==> src/rtl/mini_pkg.sv <==
// Shared types for the mini stream tracker.
// FSM encoding and frame counter width.
package mini_pkg;

  typedef enum logic [1:0] {
    IDLE  = 2'd0,
    ACCUM = 2'd1,
    DONE  = 2'd2
  } state_t;

  localparam int FRAME_CNT_W = 8;

endpackage

==> src/rtl/mini_cmp_stage.sv <==
// Running extreme tracker with first-occurrence index.
// DIR=0 tracks the minimum, DIR=1 the maximum.
module mini_cmp_stage
  import mini_pkg::*;
#(
  parameter int WIDTH = 3,
  parameter int IDX_W = 3,
  parameter bit DIR   = 1'b0
) (
  input  logic             clk,
  input  logic             rst,
  input  logic             en,
  input  logic             first,
  input  logic [WIDTH-1:0] data,
  input  logic [IDX_W-1:0] idx,
  output logic [WIDTH-1:0] nxt_val,
  output logic [IDX_W-1:0] nxt_idx
);

  logic [WIDTH-1:0] cur_val;
  logic [IDX_W-1:0] cur_idx;
  logic             better;

  // strict compare keeps the earlier index on ties
  always_comb begin
    better  = DIR ? (data > cur_val)
                  : (data < cur_val);
    nxt_val = cur_val;
    nxt_idx = cur_idx;
    if (first || better) begin
      nxt_val = data;
      nxt_idx = idx;
    end
  end

  always_ff @(posedge clk or posedge rst) begin
    if (rst) begin
      cur_val <= '0;
      cur_idx <= '0;
    end else if (en) begin
      cur_val <= nxt_val;
      cur_idx <= nxt_idx;
    end
  end

endmodule

==> src/rtl/mini_stream_tracker.sv <==
// Framed stream min (and optional max) tracker.
// Optional max tracking: define MINI_MAXTRACK_EN.
module mini_stream_tracker
  import mini_pkg::*;
#(
  parameter int WIDTH     = 3,
  parameter int FRAME_LEN = 8,
  parameter int IDX_W     = $clog2(FRAME_LEN)
) (
  input  logic                   clk,
  input  logic                   rst,
  input  logic                   in_valid,
  input  logic [WIDTH-1:0]       in_data,
  output logic                   in_ready,
  output logic                   out_valid,
  input  logic                   out_ready,
  output logic [WIDTH-1:0]       out_min,
  output logic [IDX_W-1:0]       out_idx,
`ifdef MINI_MAXTRACK_EN
  output logic [WIDTH-1:0]       out_max,
  output logic [IDX_W-1:0]       out_max_idx,
`endif
  output logic [FRAME_CNT_W-1:0] frame_cnt
);

  state_t           state;
  logic [IDX_W-1:0] count;
  logic             accept;
  logic             first;
  logic             last;
  logic [WIDTH-1:0] min_val;
  logic [IDX_W-1:0] min_idx;

  assign accept = in_valid && in_ready;
  assign first  = (count == '0);
  assign last   = (count == IDX_W'(FRAME_LEN - 1));

  mini_cmp_stage #(
    .WIDTH (WIDTH),
    .IDX_W (IDX_W),
    .DIR   (1'b0)
  ) u_min (
    .clk     (clk),
    .rst     (rst),
    .en      (accept),
    .first   (first),
    .data    (in_data),
    .idx     (count),
    .nxt_val (min_val),
    .nxt_idx (min_idx)
  );

`ifdef MINI_MAXTRACK_EN
  logic [WIDTH-1:0] max_val;
  logic [IDX_W-1:0] max_idx;

  mini_cmp_stage #(
    .WIDTH (WIDTH),
    .IDX_W (IDX_W),
    .DIR   (1'b1)
  ) u_max (
    .clk     (clk),
    .rst     (rst),
    .en      (accept),
    .first   (first),
    .data    (in_data),
    .idx     (count),
    .nxt_val (max_val),
    .nxt_idx (max_idx)
  );
`else
  // min-only build: no max comparator
`endif

  always_ff @(posedge clk or posedge rst) begin
    if (rst) begin
      state     <= IDLE;
      count     <= '0;
      in_ready  <= 1'b0;
      out_valid <= 1'b0;
      out_min   <= '0;
      out_idx   <= '0;
`ifdef MINI_MAXTRACK_EN
      out_max     <= '0;
      out_max_idx <= '0;
`endif
      frame_cnt <= '0;
    end else begin
      unique case (1'b1)
        (state == IDLE): begin
          state    <= ACCUM;
          in_ready <= 1'b1;
        end
        (state == ACCUM): begin
          if (accept) begin
            if (last) begin
              // result includes the sample taken this edge
              count     <= '0;
              state     <= DONE;
              in_ready  <= 1'b0;
              out_valid <= 1'b1;
              out_min   <= min_val;
              out_idx   <= min_idx;
`ifdef MINI_MAXTRACK_EN
              out_max     <= max_val;
              out_max_idx <= max_idx;
`endif
            end else begin
              count <= count + 1'b1;
            end
          end
        end
        (state == DONE): begin
          if (out_ready) begin
            out_valid <= 1'b0;
            frame_cnt <= frame_cnt + 1'b1;
            state     <= ACCUM;
            in_ready  <= 1'b1;
          end
        end
        default: begin
          state     <= IDLE;
          in_ready  <= 1'b0;
          out_valid <= 1'b0;
        end
      endcase
    end
  end

endmodule

==> config.mk <==
export PLATFORM = ihp-sg13g2
export DESIGN_NAME = mini_stream_tracker
export DESIGN_NICKNAME = d
export VERILOG_FILES = /design/src/rtl/mini_pkg.sv /design/src/rtl/mini_cmp_stage.sv /design/src/rtl/mini_stream_tracker.sv
export SDC_FILE = /design/constraint.sdc
export NUM_CORES = 1
export LEC_CHECK = 0
export ABC_AREA = 1
export BUFFER_PORTS_ARGS = -buffer_cell sg13g2_buf_2
export CORE_MARGIN = 22
export CORE_UTILIZATION = 55
export CTS_CLUSTER_SIZE = 4
export DETAILED_ROUTE_END_ITERATION = 8
export GPL_ROUTABILITY_DRIVEN = 0
export MAX_ROUTING_LAYER = Metal4
export PLACE_DENSITY = 0.8
export RECOVER_POWER = 100
export SLEW_MARGIN = 25
export SYNTH_ARGS = -nofsm -noshare
export SYNTH_HDL_FRONTEND = slang
export SYNTH_SLANG_ARGS = --single-unit
==> constraint.sdc <==
create_clock -name clk -period 1.45 [get_ports clk]
set_input_delay 0.145 -clock clk [delete_from_list [all_inputs] [get_ports clk]]
set_output_delay 0.145 -clock clk [all_outputs]
set_load 0.01 [all_outputs]
==> key figures, run 1 <==
Status
  – Status: finished clean

STA
  – Post-route setup slack: 0.285 ns
  – Hold Violations, Final: 0
  – Setup TNS: 0 ns
  – Fmax: around 860 MHz
  – Worst Skew: 0.0145 ns
  – Slew Limit Fails: 0
  – Crit path time final: between 1 and 1.5 ns
  – Tightest Pin Transition: roughly 0.32 ns
  – Rel. slew slack: between 80 and 90%
  – Final setup violation count: 0
  – Final period util: 80.3%
  – RSZ-0062 raised after global routing: false
  – Max-fanout violation count: 0

Clock tree
  – CTS tree: built
  – Htree depth: 2
  – CTS max path bufs: 2
  – Clk sinks: 26
  – Clock insertion delay at the later pin of the skew report: 0.21 ns
  – Clock transition at path regs: 0.07 ns
  – CTS Buf Count: 5
  – Root Buffer Master: buf_2
  – Hold_buf cts: 0
  – PostCTS Resize Cnt: 0
  – Setup bufs post-CTS: 0

Setup path
  – Reg2reg setup slack: around 0.29 ns
  – WP data arrival: 1.25 ns
  – Bufs and invs on worst path: 1
  – CP dominant cell by count: nand2_2
  – Crit path max fanout: 6
  – CP cell instances: inv_4 -> nor3_1 -> nand2_2 -> nor2b_1 -> nand2_2 -> xnor2_1
  – CP peak stage delay: between 0.2 and 0.3 ns
  – Crit path launch type: register
  – CP Data Required Time: 1.54 ns
  – Crit path max-delay family: simple AND/OR/NAND/NOR gates
  – Slowest cell on the critical path: dfrbpq_1
  – Critical path class: reg -> reg
  – CP endpoint kind: register

GRT
  – First-pass GRT wire length: 6030 um
  – Largest net degree at the start of global routing: 9
  – Grt ovf: 0
  – Initial antenna violation count: 0
  – Vias in the first global route: 1000
  – GRT Total Usage: between 6 and 7%

Floorplan
  – Tap cell count: 0
  – Initial core utilization: 58.6%
  – Die width: 108 um
  – Core Area: 0.00383 mm2
  – Num ports: 23
  – Site row count: 16
  – Die height: 108 um
  – Die Area: ~0.012 mm2

Synth
  – Sequential cell area fraction in the yosys report: 56.7%
  – Count of unique library cells instantiated by Yosys: 19
  – Compound-Gate Fraction of Synth Area: under 10%
  – Cell Area, Synth: 0.00225 mm2
  – Syn Inst Count: 140
  – YS warnings: 1
  – #FFs+latches synth: 26
  – Simple-gate share of the synthesized area: 27.9%
  – Syn_nets: 147
  – Largest family of logic cells by synthesized area: simple AND/OR/NAND/NOR gates
  – Post-Syn Area per Cell: ~16 um2
  – Post-synthesis xor/xnor area fraction: under 10%
  – Mux cell area share after synthesis: 0.808%

Routing
  – Drt total wl: roughly 3700 um
  – DRC: 0
  – Vias: just under 1000
  – Wire per inst: 21.5 um
  – Final ANT Viol Nets: 0
  – DR iter-0 viols: 77
  – Vias per Instance: 5.61
  – Drt first pass iters: 4

Flow run
  – Max Cap Viol: 0

Final layout
  – Layout cell share with drive strength beyond 1: a little over a tenth
  – Commonest non-fill, non-tap cell in the layout: nand2_1
  – Antenna diodes: 0
  – Most frequent cells in the layout: nand2_1, dfrbpq_1, inv_1
  – Syn-to-layout area delta: 10.6%
  – Final net count: 180
  – Final cell count without fillers: 173

Power
  – Worst vdd ir: 0.00648 V
  – Pleak: 90.8 nW
  – Overall power: 2.15 mW
  – Power Density: 864 mW/mm2

Place
  – PortBufs: 22
  – # placed instances: 166
  – Pre-CTS setup slack: 0.415 ns
  – HPWL after DPL: 3010 um

Min path
  – Worst min path class: in -> reg
==> path summary, 6_finish.rpt <==
path	startpoint	to	cells after the start
worst min register to register	frame_cnt[3]	frame_cnt[3]	1
max in group asynchronous	rst	out_min[2]	3
worst min-delay path	in_valid	count[0]	3
min in group asynchronous	rst	out_min[0]	2
worst max-delay path	state[1]	frame_cnt[7]	6
worst max register to register	state[1]	frame_cnt[7]	6
==> layer usage <==
layer	GRT usage, %	vias up	wire, um
Metal1	-	520	-
Metal2	13.4	435	2050
Metal3	7.12	15	1600
Metal4	0	0	69
Metal5	-	-	0
==> final cells by class <==
type	instances	area (um2)
fill	218	1350
multi-input combinational	92	824
clock inverter	2	10.9
inverter	22	131
timing repair buffer	26	200
sequential	26	1270
clock buffer	5	45.4
==> power by group <==
| group | internal (mW) | switching (mW) |
|---|---|---|
| Sequential | 1.29 | 0.106 |
| Clock | 0.0737 | 0.148 |
| Combinational | 0.199 | 0.332 |
| Total | 1.56 | 0.586 |
==> flip-flops by register name (all words and copies together) (netlist names) <==
signal         count
frame_cnt          8
count              3
out_idx            3
out_min            3
u_min.cur_idx      3
u_min.cur_val      3
state              2
out_valid          1
==> metrics by stage <==
step                      utilization (%)  hold slack (ns)  area, um2
after floorplan                         -            0.262       2250
after global placement               64.6            0.274       2470
after detailed placement             64.6            0.281       2470
after CTS                            66.1            0.157       2530
after global routing                 64.8            0.142       2480
final                                64.8            0.153       2480
==> worst min-delay path, cell delays in order <==
cell and delay [ns]:
buf_2 0.06, nand2_1 0.06, xnor2_1 0.06
==> cells by family after synthesis <==
family          after synthesis
compound gates                8
xor+xnor                      8
buf+inv                      22
flops                        26
mux                           1
simple gates                 75
==> cells in the mapped netlist <==
cell type / n / share of area (%)
nand2_1: 38 / 12
mux2_1: 1 / 0.81
nand2b_1: 1 / 0.40
xor2_1: 2 / 1.3
dfrbpq_1: 26 / 57
a21oi_1: 4 / 1.6
nor3_2: 2 / 1.5
inv_1: 20 / 4.8
nor2b_1: 2 / 0.81
nand2_2: 5 / 2.4
xnor2_1: 6 / 3.9
nor2_1: 7 / 2.3
nor2b_2: 1 / 0.57
nand3_1: 18 / 7.3
inv_4: 2 / 0.97
and2_1: 1 / 0.40
a22oi_1: 2 / 0.97
a21oi_2: 1 / 0.65
o21ai_1: 1 / 0.40
Note: power is estimated with default switching activity, not from simulation.
==> run 2, diff against run 1 <==
clock period = 1.1 ns   (was 1.45 ns; I/O delays follow)
==> key figures, run 2 (synthesized netlist as in run 1, its figures left out) <==
Status
  – Status: finished clean

STA
  – Tightest Pin Transition: 0.220 ns (-0.0950 ns)
  – Rel. slew slack: 91.2% (+3.8 points)
  – Crit path time final: 0.977 ns (-0.188 ns)
  – Slew Limit Fails: 0 (unchanged)
  – RSZ-0062 raised after global routing: false
  – Hold Violations, Final: 0 (unchanged)
  – Max-fanout violation count: 0 (unchanged)
  – Post-route setup slack: 0.123 ns (-0.162 ns)
  – Setup TNS: 0 ns (unchanged)
  – Worst Skew: 0.00651 ns (-0.00798 ns)
  – Fmax: 1020 MHz (+19%)
  – Final period util: 88.8% (+8.5 points)
  – Hold_ws: 0.128 ns (-0.0252 ns)
  – Final setup violation count: 0 (unchanged)

Routing
  – Drt first pass iters: 4 (unchanged)
  – Drt total wl: 3630 um (-2.4%)
  – Wire per inst: 20.5 um (-4.6%)
  – Final ANT Viol Nets: 0 (unchanged)
  – Vias per Instance: 5.45 (-2.8%)
  – DRC: 0 (unchanged)
  – Vias: 965 (-0.52%)
  – DR iter-0 viols: 70 (-9.1%)

Setup path
  – Bufs and invs on worst path: 1 (unchanged)
  – CP dominant cell by count: nand2_2
  – Crit path max-delay family: simple AND/OR/NAND/NOR gates
  – CP endpoint kind: register
  – Reg2reg setup slack: 0.12 ns (-0.16 ns)
  – R2R cell count: 6 (unchanged)
  – Crit path max fanout: 7 (+1)
  – Reg2reg start: state[0]
  – CP cell instances: nand2_2 -> nor3_2 -> nand2_2 -> inv_4 -> nand3_1 -> nand2_1
  – CP Data Required Time: 1.19 ns (-0.35 ns)
  – Worst R2R End: out_min[1]
  – CP peak stage delay: 0.25 ns (-0.02 ns)
  – WP data arrival: 1.07 ns (-0.18 ns)
  – Critical path class: reg -> reg
  – Slowest cell on the critical path: dfrbpq_1
  – Worst path depth: 6 (unchanged)
  – Crit path launch type: register

Floorplan
  – Site row count: 16 (unchanged)
  – Die height: 108 um (unchanged)
  – Die width: 108 um (unchanged)
  – Tap cell count: 0 (unchanged)
  – Core Area: 0.00383 mm2 (unchanged)
  – Initial core utilization: 58.6% (unchanged)
  – Die Area: 0.0116 mm2 (unchanged)
  – Num ports: 23 (unchanged)

GRT
  – Largest net degree at the start of global routing: 9 (unchanged)
  – Grt ovf: 0 (unchanged)
  – Initial antenna violation count: 0 (unchanged)
  – Vias in the first global route: 1054 (+5.4%)
  – First-pass GRT wire length: 5990 um (-0.71%)
  – GRT Total Usage: 6.79% (-0.065 points)

Final layout
  – Biggest register: frame_cnt
  – Layout cell share with drive strength beyond 1: 10.7% (+0.33 points)
  – Syn-to-layout area delta: 12.0%
  – Max FFs per register: 8 (unchanged)
  – Antenna diodes: 0 (unchanged)
  – Commonest non-fill, non-tap cell in the layout: nand2_1
  – Final net count: 184 (+2.2%)
  – # fillers: 200 (-8.3%)
  – Most frequent cells in the layout: nand2_1, dfrbpq_1, buf_1

Min path
  – Worst min path class: in -> reg
  – Worst Hold Depth: 3 (unchanged)
  – Hold wc startpoint: in_valid
  – WHS Endpoint: count[0]

Place
  – HPWL after DPL: 2930 um (-2.7%)
  – PortBufs: 22 (unchanged)
  – Pre-CTS setup slack: 0.111 ns (-0.303 ns)

Clock tree
  – Setup bufs post-CTS: 0 (unchanged)
  – CTS max path bufs: 2 (unchanged)
  – Hold_buf cts: 0 (unchanged)
  – Clock transition at path regs: 0.08 ns (about the same)
  – Root Buffer Master: buf_2
  – Clk sinks: 26 (unchanged)
  – CTS tree: built
  – CTS Buf Count: 5 (unchanged)
  – Htree depth: 2 (unchanged)
  – PostCTS Resize Cnt: 0 (unchanged)
  – Clock insertion delay at the later pin of the skew report: 0.21 ns (about the same)

Flow run
  – Max Cap Viol: 0 (unchanged)

Power
  – Pleak: 92.9 nW (+2.3%)
  – Overall power: 2.83 mW (+32%)
  – Worst vdd ir: 0.00939 V (+45%)
  – Power Density: 1120 mW/mm2 (+30%)
run 2: power by group:
| part | internal (mW) | switching [mW] |
|---|---|---|
| Sequential | 1.70 | 0.146 |
| Clock | 0.0972 | 0.199 |
| Combinational | 0.271 | 0.418 |
| Total | 2.07 | 0.763 |
run 2: cell type report:
| cell class | count | area [um2] | share of cell area [%] |
|---|---|---|---|
| clock buffer | 5 | 45.4 | 1.80 |
| clock inverter | 2 | 10.9 | 0.433 |
| sequential | 26 | 1270 | 50.6 |
| multi-input combinational | 92 | 827 | 32.9 |
| inverter | 22 | 131 | 5.19 |
| timing repair buffer | 30 | 229 | 9.08 |
run 2: worst register-to-register path, stage delays in order, from the launching register on:
cell and delay [ns]:
dfrbpq_1 0.25, nand2_2 0.13, nor3_2 0.14, nand2_2 0.14, inv_4 0.06, nand3_1 0.10, nand2_1 0.04
run 2: how the worst max path moves through the flow:
stage                        start           end  slack (ns)
after global placement    state[0]    out_idx[1]        0.20
after CTS                 state[0]    out_min[1]        0.07
after floorplan           state[0]    out_idx[2]        0.23
final                     state[0]    out_min[1]        0.12
after global routing      state[1]  frame_cnt[7]        0.02
after detailed placement  state[0]    out_min[1]        0.11
run 2: routing by layer:
layer	track usage (%)	wire (um)	part of all wire, %	up-vias
Metal5	-	0	0	-
Metal4	0	57	1.6	0
Metal3	7.28	1590	44	16
Metal2	12.9	1990	55	418
Metal1	-	-	-	531
run 2: metrics by stage:
step	cell area, um2	instances	utilization [%]
3_5_place_dp	2480	167	64.8
3_3_place_gp	2480	167	64.8
6_report	2520	177	65.7
5_1_grt	2520	177	65.7
4_1_cts	2540	174	66.2
2_1_floorplan	2250	140	-
